[src/rtl/gf2_poly_divider_if.sv]
// Request/result bundle for the GF(2) polynomial divider.
// The master drives the operands and start; the slave returns status and results.
interface gf2_poly_divider_if;
  logic       start;
  logic [7:0] in1;
  logic [7:0] in2;
  logic       busy;
  logic       done;
  logic [7:0] out1;
  logic [7:0] out2;
  logic [3:0] rem_deg;
  logic       div_zero;

  modport master (output start, in1, in2,
                  input  busy, done, out1, out2, rem_deg, div_zero);
  modport slave  (input  start, in1, in2,
                  output busy, done, out1, out2, rem_deg, div_zero);
endinterface

[src/rtl/gf2_poly_divider.sv]
// Sequential GF(2) polynomial long division (8-bit operands), one quotient bit per clock
// from x^7 down to x^0; fixed 8-cycle latency from start to done.
module gf2_poly_divider (
  input  logic              clk,
  input  logic              rst_n,
  gf2_poly_divider_if.slave bus
);

  localparam logic [0:0] S_IDLE = 1'b0;
  localparam logic [0:0] S_RUN  = 1'b1;

  logic [0:0] state;
  logic [7:0] rem_q;
  logic [7:0] div_q;
  logic [7:0] quo_q;
  logic [3:0] deg_q;
  logic [2:0] step_q;
  logic [7:0] out1_q;
  logic [7:0] out2_q;
  logic       done_q;
  logic       div_zero_q;

  logic [7:0] rem_next;
  logic [7:0] quo_next;
  logic [4:0] pos;

  function automatic logic [3:0] lead_one(input logic [14:0] v);
    lead_one = '1;
    for (int unsigned k = 0; k < 15; k++)
      if (v[k]) lead_one = k[3:0];
  endfunction

  // A zero divisor has degree 4'hF, so pos never falls in 0..7 and no step fires.
  always_comb begin
    rem_next = rem_q;
    quo_next = quo_q;
    pos      = {1'b0, deg_q} + {2'b00, step_q};
    if (pos <= 5'd7 && rem_q[pos[2:0]]) begin
      rem_next         = rem_q ^ (div_q << step_q);
      quo_next[step_q] = 1'b1;
    end
  end

  always_ff @(posedge clk or negedge rst_n) begin
    if (!rst_n) begin
      state      <= S_IDLE;
      rem_q      <= '0;
      div_q      <= '0;
      quo_q      <= '0;
      deg_q      <= '1;
      step_q     <= '0;
      out1_q     <= '0;
      out2_q     <= '0;
      done_q     <= 1'b0;
      div_zero_q <= 1'b0;
    end else begin
      done_q <= 1'b0;
      case (state)
        S_IDLE: begin
          if (bus.start) begin
            rem_q  <= bus.in1;
            div_q  <= bus.in2;
            quo_q  <= '0;
            deg_q  <= lead_one({7'b0, bus.in2});
            step_q <= 3'd7;
            state  <= S_RUN;
          end
        end
        S_RUN: begin
          rem_q  <= rem_next;
          quo_q  <= quo_next;
          step_q <= step_q - 3'd1;
          if (step_q == 3'd0) begin
            state      <= S_IDLE;
            out1_q     <= quo_next;
            out2_q     <= rem_next;
            div_zero_q <= (deg_q == 4'hF);
            done_q     <= 1'b1;
          end
        end
        default: state <= S_IDLE;
      endcase
    end
  end

  assign bus.busy     = (state == S_RUN);
  assign bus.done     = done_q;
  assign bus.out1     = out1_q;
  assign bus.out2     = out2_q;
  assign bus.rem_deg  = lead_one({7'b0, out2_q});
  assign bus.div_zero = div_zero_q;

endmodule

[src/flat_wrapper.sv]
// flat-port wrapper written by rule: the top's interface ports become plain ports
module gf2_poly_divider_flat 
  (clk, rst_n, bus_start, bus_in1, bus_in2, bus_busy, bus_done, bus_out1, bus_out2, bus_rem_deg, bus_div_zero);
  gf2_poly_divider_if bus_i ();
  input  logic clk;
  input  logic rst_n;
  input wire logic [$bits(bus_i.start)-1:0] bus_start;
  input wire logic [$bits(bus_i.in1)-1:0] bus_in1;
  input wire logic [$bits(bus_i.in2)-1:0] bus_in2;
  output wire logic [$bits(bus_i.busy)-1:0] bus_busy;
  output wire logic [$bits(bus_i.done)-1:0] bus_done;
  output wire logic [$bits(bus_i.out1)-1:0] bus_out1;
  output wire logic [$bits(bus_i.out2)-1:0] bus_out2;
  output wire logic [$bits(bus_i.rem_deg)-1:0] bus_rem_deg;
  output wire logic [$bits(bus_i.div_zero)-1:0] bus_div_zero;
  assign bus_i.start = bus_start;
  assign bus_i.in1 = bus_in1;
  assign bus_i.in2 = bus_in2;
  assign bus_busy = bus_i.busy;
  assign bus_done = bus_i.done;
  assign bus_out1 = bus_i.out1;
  assign bus_out2 = bus_i.out2;
  assign bus_rem_deg = bus_i.rem_deg;
  assign bus_div_zero = bus_i.div_zero;
  gf2_poly_divider u_core (.clk(clk), .rst_n(rst_n), .bus(bus_i));
endmodule
[config.mk]
export PLATFORM = asap7
export DESIGN_NAME = gf2_poly_divider_flat
export DESIGN_NICKNAME = d
export VERILOG_FILES = /design/src/rtl/gf2_poly_divider_if.sv /design/src/rtl/gf2_poly_divider.sv /design/src/flat_wrapper.sv
export SDC_FILE = /design/constraint.sdc
export NUM_CORES = 1
export LEC_CHECK = 0
export BUFFER_PORTS_ARGS = -buffer_cell BUFx2_ASAP7_75t_R
export CAP_MARGIN = 25
export CORE_UTILIZATION = 35
export CORNER = BC
export DETAILED_ROUTE_END_ITERATION = 16
export PLACE_DENSITY = 0.5
export SYNTH_ARGS = -nofsm -noshare
export SYNTH_HDL_FRONTEND = slang
export SYNTH_SLANG_ARGS = --single-unit
[constraint.sdc]
# times in ps, capacitances in fF
create_clock -name clk -period 635 [get_ports clk]
set_input_delay 31.75 -clock clk [delete_from_list [all_inputs] [get_ports clk]]
set_output_delay 31.75 -clock clk [all_outputs]
set_load 2 [all_outputs]
==> results of run 1 <==
## flip-flops by register name, summed over array words and instances (netlist names)
signal               count
u_core.bus.done          1
u_core.bus.out2          8
u_core.quo_q             8
u_core.deg_q             4
u_core.bus.out1          8
u_core.div_q             8
u_core.rem_q             8
u_core.bus.busy          1
u_core.bus.div_zero      1
u_core.step_q            3
## metal layers
layer  vias up  global-route usage
M6           0                   0
M2        1740               0.153
M7           -                   0
M3         126               0.123
M1        1198                   -
M5           0              0.0169
M4          19              0.0222
## timing repair
item / in CTS / in global routing
endpoints found under the hold margin: 2 / 1
setup buffers: 0 / 0
hold buffers: 2 / 1
setup endpoints to repair: 0 / 0
## worst max-delay path, stage by stage, from the launching register on
cell	delay, ps
DFFASRHQNx1	102
OR2x2	38
FAx1	110
OA211x2	52
OA211x2	29
AOI21x1	27
OR3x2	22
AO31x2	16
## through the flow
step	std cells	setup slack [ps]	power (W)
after floorplan	368	341	0.000669
after global placement	474	234	0.000735
after detailed placement	474	226	0.000738
after CTS	484	221	0.000805
after global routing	486	206	0.000837
final	486	218	0.000800
## final cells by class
cell class                      instances  area [um^2]
Fill cell                             682         72.4
Clock buffer                            5        0.510
Sequential cell                        50         19.0
Tie cell                               50         2.19
Inverter                               51         2.23
Clock inverter                          3        0.292
Tap cell                               82         2.39
Timing Repair Buffer                   45         3.47
Multi-Input combinational cell        200         21.9
## Yosys cell counts, types with 3 or more instances
master,number,area share
AOI22x1,4,0.013
AND2x2,9,0.018
OA21x2,16,0.037
AND3x1,10,0.020
DFFASRHQNx1,50,0.43
OA211x2,23,0.060
BUFx3,4,0.0079
XNOR2x2,4,0.014
AO31x2,6,0.031
BUFx2,12,0.020
XNOR2x1,4,0.016
OAI21x1,4,0.010
NAND2x1,33,0.065
AO32x1,6,0.016
OR3x2,3,0.0069
AOI21x1,5,0.013
NOR2x1,14,0.028
AO21x1,28,0.055
OR3x1,3,0.0059
OR5x1,3,0.0079
INVx1,51,0.050
AND5x1,4,0.010
## kinds of logic after synthesis
family                   Yosys count  share of synthesized area
AO/OA/AOI/OAI                    102                      0.270
XOR/XNOR                          10                     0.0380
adder cells (fa/ha/maj)            2                    0.00753
buffers and inverters             68                     0.0809
flip-flops                        50                      0.426
other                              1                   0.000983
AND/OR/NAND/NOR                   86                      0.177
## power by group through the flow
stage | logic [W] | clock network, W | registers (W)
after floorplan | 0.000423 | 0 | 0.000246
after global placement | 0.000453 | 0 | 0.000282
after detailed placement | 0.000456 | 0 | 0.000282
after CTS | 0.000457 | 0.0000686 | 0.000279
after global routing | 0.000480 | 0.0000721 | 0.000284
final | 0.000456 | 0.0000661 | 0.000278
## cells in the final DEF, fill, tap and decap left out, types with 4 or more instances in the layout
cell type,n
BUFx4,5
OAI21x1,4
AO32x1,6
NOR2x1,14
AND2x2,9
AOI21x1,5
AOI22x1,4
NAND2x1,33
XNOR2x2,4
DFFASRHQNx1,50
AND3x1,10
XNOR2x1,4
AO21x1,28
AND5x1,4
OA211x2,23
OA21x2,16
INVx1,51
TIEHIx1,50
BUFx2,44
AO31x2,6
## how the worst max path moves through the flow
stage / start / slack (ps) / cells after the start / endpoint
after floorplan: u_core.step_q[0] / 341 / 11 / u_core.quo_q[7]
after global placement: u_core.step_q[0] / 234 / 7 / u_core.bus.out2[5]
after detailed placement: u_core.step_q[0] / 226 / 7 / u_core.bus.out2[5]
after CTS: u_core.step_q[0] / 221 / 7 / u_core.bus.out2[6]
after global routing: u_core.step_q[0] / 206 / 7 / u_core.rem_q[6]
final: u_core.step_q[0] / 218 / 7 / u_core.rem_q[6]
==> metrics list, run 1 <==
- Final net count: roughly 420
* Final Hold Viols: 0
- Number of I/O port buffers: just over 40
- Synth Cell Area: ~45 um^2
- Number of warnings printed during yosys synthesis: 1
- Dividing the detail-routed wire length by the instance count gives 1.83 um.
- Routed wire length on M4: approximately 64 um
- For this design the ratio of total power to cell area is 15,400 nW/um^2.
* Std cell rows: 41
- Launch point of the worst reg-to-reg path: u_core.step_q[0]
- Horizontal die dimension: ~13 um
- Critical Path End Type: flip-flop
* Area of the core: 124 um^2
- After routing, the total negative slack on setup checks comes to 0 ps.
- Synth async-reset ratio: 1.00
* Number of antenna diodes: 0
* Number of sinks on the clock net: 50
- Dividing the synthesized area by the synthesized cell count gives ~0.14 um^2.
- First-pass GRT wire length: roughly 1500 um
- Max FO, Critical Path: 25
- No sink is reached through more buffers than the 2 on the longest clock path.
- Share of power burned in registers: 0.347
- Across the routed clock network, the largest skew measured is about 3.4 ps.
- For hold timing, the worst endpoint is u_core.deg_q[0].
- Final wirelength: between 800 and 900 um
- Vias in the first global route: just under 3,000
* Share of cells above drive strength 1: 0.297
- Highest clock rate: about 2400 MHz
* Number of DRC violations after detailed routing: 0
* Nature of the critical path startpoint: flip-flop
- After technology mapping, the gate count stands at 319.
- In this run the most critical hold path is launched from bus_in2[6].
- Maximum vdd drop: 0.00567 V
- Summed over all cells, the static leakage comes to ~25 nW.
- Vias per cell: 6.34
- DRT antenna net count: 0
* Unrepaired setup endpoints after global routing: false
- Depth of the most critical reg-to-reg path: 7
* Dominant synthesized flop cell: DFFASRHQNx1
- Detailed Routing Iterations Pass 1: 3
- Hold timing on the final database bottoms out at a slack of ~4.4 ps.
- Number of unique standard cell types used by synthesis: 38
- The die covers 176 um^2.
- In this run the count of I/O pins placed on the die edge is 42.
* Cell count of the worst hold path: 3
- At the worst endpoint, the required time is between 600 and 700 ps.
- The area growth from synthesis to layout is 16.7%.
- Status: complete, no violations
- Worst setup path class: flip-flop to flip-flop
* Post-Route Utilization: 0.418
- The initial utilization of the core area, before any placement, comes to 0.358.
* Switching component of the power: between 0.0003 and 0.0004 W
- The max-slew violation count came to 0.
* Total via count after detailed routing: between 3,000 and 4,000
- Slew @ Worst Pin: 203 ps
- Reg2reg setup slack: between 200 and 250 ps
- Share of the clock period used by the worst path: 0.656
- Weighted congestion reported at the end of routability-driven placement: roughly 0.57
- Across the run, the number of max-cap violations was 0.
* Overall track demand over capacity in global routing: 0.0643
* Root buffer cell: BUFx4
* CTS resizes: 0
- Min-Delay Path Class: input pin to flip-flop
- Clock-pin slew reported for the worst setup and hold paths after clock tree synthesis: around 23 ps
- The detailed router finished its first iteration with 49 violations.
- The routed design could run at a clock period as short as roughly 420 ps.
- H-tree levels: 2
- Largest net degree at the start of global routing: 51
- The detailed router used layers up to and including M5.
- Of the synthesized area, sequential elements account for 0.426.
* Post-route cell area: roughly 52 um^2
- TritonCTS built the clock tree.
- Part of the total power dissipated in combinational logic: 0.570
- In this run, synthesis produced a sequential element count of 50.
- Summing all placed instances gives a cell area of 50.7 um^2.
* Routed M3 length: 415 um
- The total overflow left after global routing is 0.
- For this block, wires on M2 add up to 387 um.
* Net switching share of the total power: 0.431
- Power Internal: ~0.00046 W
- In this run the tightest slew margin relative to its limit is 0.366.
* CTS Buf Count: 5
- From bottom edge to top edge, the die measures around 13 um.
* Post-detail-place hpwl: roughly 650 um
- WP data arrival: 449 ps
- The clock reaches the later pin of the worst-skew pair after 46 ps.
- Setup violations remaining at the end of the flow were counted as 0.
* Clock power share: 0.083
- Worst reg2reg path endpoint: u_core.rem_q[6]
Note: power is estimated with default switching activity, not from simulation.
==> run 2, diff against run 1 <==
- clock period: 635 -> 400 ps (I/O delays scaled with it)
==> metrics list, run 2 (same netlist as run 1, synthesis figures left out) <==
- Number of sinks on the clock net: 50 (unchanged)
- Weighted congestion reported at the end of routability-driven placement: 0.558 (was 0.567)
- WP data arrival: 386 ps (was 449 ps)
- DIE HEIGHT: 13.3 um (unchanged)
- The layout cell share with drive strength beyond 1 came to 0.316 (was 0.297).
* H-tree levels: 2 (unchanged)
* Share of the clock period used by the worst path: 0.886 (was 0.656)
- Horizontal die dimension: 13.3 um (unchanged)
- Overall track demand over capacity in global routing: 0.0638 (was 0.0643)
- Post-Route Utilization: 0.423 (was 0.418)
- Nature of the critical path startpoint: flip-flop (unchanged)
- The count of cells along the worst register-to-register path was 7 (unchanged).
* Launch point of the worst reg-to-reg path: u_core.deg_q[0] (was u_core.step_q[0])
* Residual overflow from global routing: 0 (unchanged)
- Unrepaired setup endpoints after global routing: false (unchanged)
- The first-pass GRT wire length is 1460 um (was 1450 um).
- CTS tree: built (unchanged)
* Detailed Routing Iterations Pass 1: 4 (was 3)
- Commonest cells after routing, fill and taps aside: 52 x BUFx2, 51 x INVx1, 50 x DFFASRHQNx1, 50 x TIEHIx1, 33 x NAND2x1 (was 51 x INVx1, 50 x DFFASRHQNx1, 50 x TIEHIx1).
* Clock latency at the later pin of the worst-skew pair: 45 ps (was 46 ps)
- CTS resizes: 0 (unchanged)
- The largest clock skew in the final design came to 3.63 ps (was 3.40 ps).
* Maximum vdd drop: 0.00952 V (was 0.00567 V)
- Worst hold start: bus_in2[5] (was bus_in2[6])
- Worst-case clock buffer depth: 2 (unchanged)
- The number of inserted diodes was 0 (unchanged).
- Hold path endpoint: u_core.div_q[5] (was u_core.deg_q[0])
- # setup viols final: 0 (unchanged)
* Worst reg2reg path endpoint: u_core.bus.out2[6] (was u_core.rem_q[6])
- Final wirelength: 904 um (was 888 um)
- Highest clock rate: 2820 MHz (was 2400 MHz)
- Average routed wire per standard cell: 1.82 um (was 1.83 um)
- I/O pins: 42 (unchanged)
* Slew @ Worst Pin: 177 ps (was 203 ps)
- Most common library cell in the layout ignoring fill and taps: BUFx2 (was INVx1)
- The number of global-route vias before repair came to 2,839 (was 2,894).
- The placeable core region came to 124 um^2 (unchanged).
* Total via count after detailed routing: 3,076 (was 3,083)
- Root buffer cell: BUFx4 (unchanged)
* Max-slew violation count: 0 (unchanged)
* Largest net degree at the start of global routing: 51 (unchanged)
- The max-cap violation count is 0 (unchanged).
- The leakage component of the power is 25.1 nW (was 24.8 nW).
* CTS Buf Count: 5 (unchanged)
- Max FO, Critical Path: 8 (was 25)
- The launching element of the worst setup path is u_core.deg_q[0] (was u_core.step_q[0]).
- Clock-pin slew reported for the worst setup and hold paths after clock tree synthesis: 23 ps (about the same)
* Power per standard cell area: 24,100 nW/um^2 (was 15,400 nW/um^2)
- The type of the worst setup path is flip-flop to flip-flop (unchanged).
- Final net count: 434 (was 423)
- Setup tns final: 0 ps (unchanged)
* Final Hold Viols: 0 (unchanged)
* Std cell rows: 41 (unchanged)
- DRT antenna net count: 0 (unchanged)
- Routed wire length on M4: 51 um (was 64 um)
- The number of vias per cell was 6.19 (was 6.34).
* Post-detail-place hpwl: 668 um (was 649 um)
* Cell count of the worst hold path: 3 (unchanged)
- Violation count after the first detailed-route iteration: 62 (was 49)
- The setup slack of the most critical reg-to-reg path came to 45 ps (was 218 ps).
- Routed M3 length: 425 um (was 415 um)
* Total routed wire length on the M2 layer: 405 um (was 387 um)
- Critical path required time: 431 ps (was 668 ps)
- Status: complete, no violations (unchanged)
- The clock period minus final worst setup slack is 355 ps (was 417 ps).
* Worst slew slack as a fraction of its limit: 0.447 (was 0.366)
- Number of DRC violations after detailed routing: 0 (unchanged)
- Effective utilization at floorplan: 0.358 (unchanged)
* Area growth from synthesis to layout: 18.1% (was 16.7%)
- Die area: 176 um^2 (unchanged)
- The class of the tightest hold or removal check is input pin to flip-flop (unchanged).
- The type of destination of the critical path is a flip-flop (unchanged).
- Number of I/O port buffers: 41 (unchanged)
run 2: per-stage QoR:
stage,hold slack (ps),instance area (um^2),power [W],std cells,worst slack [ps]
after floorplan,-5.79,46.7,0.00106,368,106
after global placement,38.0,51.0,0.00117,478,57.2
after detailed placement,38.4,51.0,0.00117,478,50.8
after CTS,0.00727,52.5,0.00128,496,46.1
after global routing,0.343,52.6,0.00132,497,29.8
final,1.93,52.6,0.00127,497,45.4
run 2: what timing repair did:
item | in CTS | in global routing
setup buffers | 0 | 0
hold buffers | 10 | 1
hold endpoints to repair | 11 | 1
setup endpoints to repair | 0 | 0
run 2: power by group:
part           internal, W  leakage [nW]  switching (W)
combinational     0.000380          18.9       0.000383
clock            0.0000351         0.560      0.0000659
sequential        0.000307          5.69      0.0000978
run 2: metal layers:
| metal | share of wire | vias up | track usage |
|---|---|---|---|
| M1 | - | 1220 | - |
| M2 | 0.45 | 1729 | 0.158 |
| M3 | 0.47 | 107 | 0.122 |
| M4 | 0.056 | 20 | 0.0177 |
| M5 | 0.022 | 0 | 0.0162 |
| M6 | 0 | 0 | 0 |
| M7 | 0 | - | 0 |
run 2: how the worst max path moves through the flow:
stage,to,depth (start not counted)
after CTS,u_core.bus.out2[6],7
after detailed placement,u_core.rem_q[5],7
after global placement,u_core.bus.out2[5],7
final,u_core.bus.out2[6],7
after floorplan,u_core.quo_q[7],11
after global routing,u_core.bus.out2[6],7
run 2: layout make-up:
class | count | area [um^2]
sequential | 50 | 19.0
fill | 690 | 71.8
clock inverter | 3 | 0.248
tie | 50 | 2.19
tap | 82 | 2.39
timing repair buffer | 56 | 4.14
multi-input combinational | 200 | 21.9
inverter | 51 | 2.23
clock buffer | 5 | 0.510
run 2: worst max-delay path: stages, from the launching register on:
cell and delay (ps):
DFFASRHQNx1 62, OR2x2 24, FAx1 109, OA211x2 51, OA211x2 29, AOI21x1 28
OR3x2 22, AO31x2 15
==> run 3, diff against run 2 <==
==> constraint.sdc (replaced) <==
# times in ps, capacitances in fF
create_clock -name clk -period 400 [get_ports clk]
set_input_delay 100 -clock clk [delete_from_list [all_inputs] [get_ports clk]]
set_output_delay 100 -clock clk [all_outputs]
set_load 2 [all_outputs]
==> metrics list, run 3 (same netlist as run 1, synthesis figures left out) <==
- The initial core utilization is 0.358 (unchanged).
- The achievable frequency is 2840 MHz (was 2820 MHz).
* Final setup skew: 4.13 ps (was 3.63 ps)
- The vertical die dimension came to 13.3 um (unchanged).
* Share of the clock period used by the worst path: 0.881 (was 0.886)
- The number of remaining DRC errors is 0 (unchanged).
- The peak fanout along the critical path came to 8 (unchanged).
- The transition time at the pin with the least slew margin was 149 ps (was 177 ps).
* Worst setup path class: flip-flop to flip-flop (unchanged)
* Post-route cell area: 52.0 um^2 (was 52.6 um^2)
- Source of the critical timing path: u_core.deg_q[0] (unchanged)
* Horizontal die dimension: 13.3 um (unchanged)
* Area of the core: 124 um^2 (unchanged)
- The endpoint of the worst setup timing path is u_core.bus.out2[7] (was u_core.bus.out2[6]).
* Final Hold Viols: 0 (unchanged)
- The worst slew margin relative to its limit is 0.535 (was 0.447).
- Weighted congestion reported at the end of routability-driven placement: 0.562 (was 0.558)
* Leakage power: 24.9 nW (was 25.1 nW)
* Nature of the critical path startpoint: flip-flop (unchanged)
- Residual overflow from global routing: 0 (unchanged)
- Most common library cell in the layout ignoring fill and taps: INVx1 (was BUFx2)
* I/O pins: 42 (unchanged)
* Time the final worst path needs with I/O delays and setup: 352 ps (was 355 ps)
- The number of global-route vias before repair was 2,755 (was 2,839).
- Number of sinks on the clock net: 50 (unchanged)
- The data required time at the worst endpoint came to 432 ps (was 431 ps).
* Post-CTS setup repair buffer count: 0 (unchanged)
- The total number of H-tree levels is 2 (unchanged).
* Max-cap check violation count: 0 (unchanged)
- # setup viols final: 0 (unchanged)
- The signal arrival time at the worst endpoint was 384 ps (was 386 ps).
- Number of antenna diodes: 0 (unchanged)
- Commonest cells after routing, fill and taps aside: 51 x INVx1, 50 x DFFASRHQNx1, 50 x TIEHIx1 (was 52 x BUFx2, 51 x INVx1, 50 x DFFASRHQNx1, 50 x TIEHIx1, 33 x NAND2x1)
* Max-slew violation count: 0 (unchanged)
- The net count of the finished layout was 424 (was 434).
- Count of hold-fix buffers inserted at cts: 0 (was 10)
* CTS tree: built (unchanged)
- Overall track demand over capacity in global routing: 0.0622 (was 0.0638)
- The total routed wirelength is 889 um (was 904 um).
* Maximum vdd drop: 0.00855 V (was 0.00952 V)
* Largest net degree at the start of global routing: 32 (was 51)
* Power per standard cell area: 24,600 nW/um^2 (was 24,100 nW/um^2)
- The first-pass iteration count of the detailed router was 3 (was 4).
* CTS Buf Count: 5 (unchanged)
- CTS resizes: 0 (unchanged)
- The number of input and output port buffers inserted came to 41 (unchanged).
- First-pass GRT wire length: 1420 um (was 1460 um)
- Clock-pin slew reported for the worst setup and hold paths after clock tree synthesis: 22 ps (was 23 ps)
* Die area: 176 um^2 (unchanged)
* Unrepaired setup endpoints after global routing: false (unchanged)
* Post-detail-place hpwl: 684 um (was 668 um)
- Area post-placement: 51.1 um^2 (was 51.0 um^2)
- The type of destination of the critical path is a flip-flop (unchanged).
- The count of nets left with antenna violations after detail routing was 0 (unchanged).
* Min-Delay Path Class: flip-flop to flip-flop (was input pin to flip-flop)
- Vias per cell: 6.26 (was 6.19)
* Root buffer cell: BUFx4 (unchanged)
* Share of cells above drive strength 1: 0.299 (was 0.316)
- Status: complete, no violations (unchanged)
- The setup slack of the most critical reg-to-reg path came to 48 ps (was 45 ps).
- Violation count after the first detailed-route iteration: 82 (was 62)
- The routed wirelength normalized by instance count came to 1.83 um (was 1.82 um).
- The site row count was 41 (unchanged).
- The buffer levels on the longest clock path was 2 (unchanged).
- Worst reg2reg path endpoint: u_core.bus.out2[7] (was u_core.bus.out2[6])
* Depth of the most critical reg-to-reg path: 7 (unchanged)
- Launch point of the worst reg-to-reg path: u_core.deg_q[0] (unchanged)
* Clock latency at the later pin of the worst-skew pair: 45 ps (about the same)
- Total via count after detailed routing: 3,051 (was 3,076)
* Area growth from synthesis to layout: 16.9% (was 18.1%)
- The total negative slack for setup checks is 0 ps (unchanged).
-- run 3: cell types whose count changed in the layout (fill, tap and decap cells not counted) --
cell    before  now
BUFx12       0    1
BUFx2       52   41
BUFx3        4    5
INVx3        2    0
INVx4        0    1
-- run 3: final cells by class --
type                            count  area, um^2
Clock buffer                        6       0.744
Clock inverter                      2       0.190
Fill cell                         670        72.3
Inverter                           51        2.23
Multi-Input combinational cell    200        21.9
Sequential cell                    50        19.0
Tap cell                           82        2.39
Tie cell                           50        2.19
Timing Repair Buffer               46        3.43
-- run 3: per-layer routing --
layer	vias to the layer above	GRT usage	wire length (um)
M1	1202	-	-
M2	1710	0.153	399
M3	116	0.117	412
M4	23	0.0186	55
M5	0	0.0172	21
M6	0	0	0
M7	-	0	0
-- run 3: per-stage QoR --
| step | cells | util | setup WS, ps | power [W] | hold WS, ps |
|---|---|---|---|---|---|
| after global placement | 479 | 0.411 | 57.1 | 0.00117 | 38.1 |
| after floorplan | 368 | - | 106 | 0.00106 | 36.9 |
| after global routing | 487 | 0.419 | 33.5 | 0.00133 | 39.5 |
| after CTS | 487 | 0.419 | 46.3 | 0.00129 | 38.5 |
| final | 487 | 0.419 | 47.6 | 0.00128 | 38.3 |
| after detailed placement | 479 | 0.411 | 50.3 | 0.00117 | 38.2 |
-- run 3: report_power, final --
part / internal [W] / total [W] / switching [W]
Sequential: 0.000306 / 0.000403 / 0.0000966
Clock: 0.0000508 / 0.000116 / 0.0000656
Combinational: 0.000377 / 0.000758 / 0.000381
-- run 3: critical path: stages (launching register included) --
cell         delay [ps]
DFFASRHQNx1          62
OR2x2                25
FAx1                107
OA211x2              50
OA211x2              29
AOI21x1              27
OR3x2                22
AO31x2               15
-- run 3: how the worst min path moves through the flow --
| stage | startpoint | end | cells past startpoint |
|---|---|---|---|
| global placement | u_core.bus.div_zero | u_core.bus.div_zero | 1 |
| floorplan | u_core.quo_q[0] | u_core.quo_q[0] | 1 |
| global route | u_core.bus.div_zero | u_core.bus.div_zero | 1 |
| finish | u_core.quo_q[0] | u_core.quo_q[0] | 1 |
| detailed placement | u_core.bus.div_zero | u_core.bus.div_zero | 1 |
| CTS | u_core.bus.div_zero | u_core.bus.div_zero | 1 |
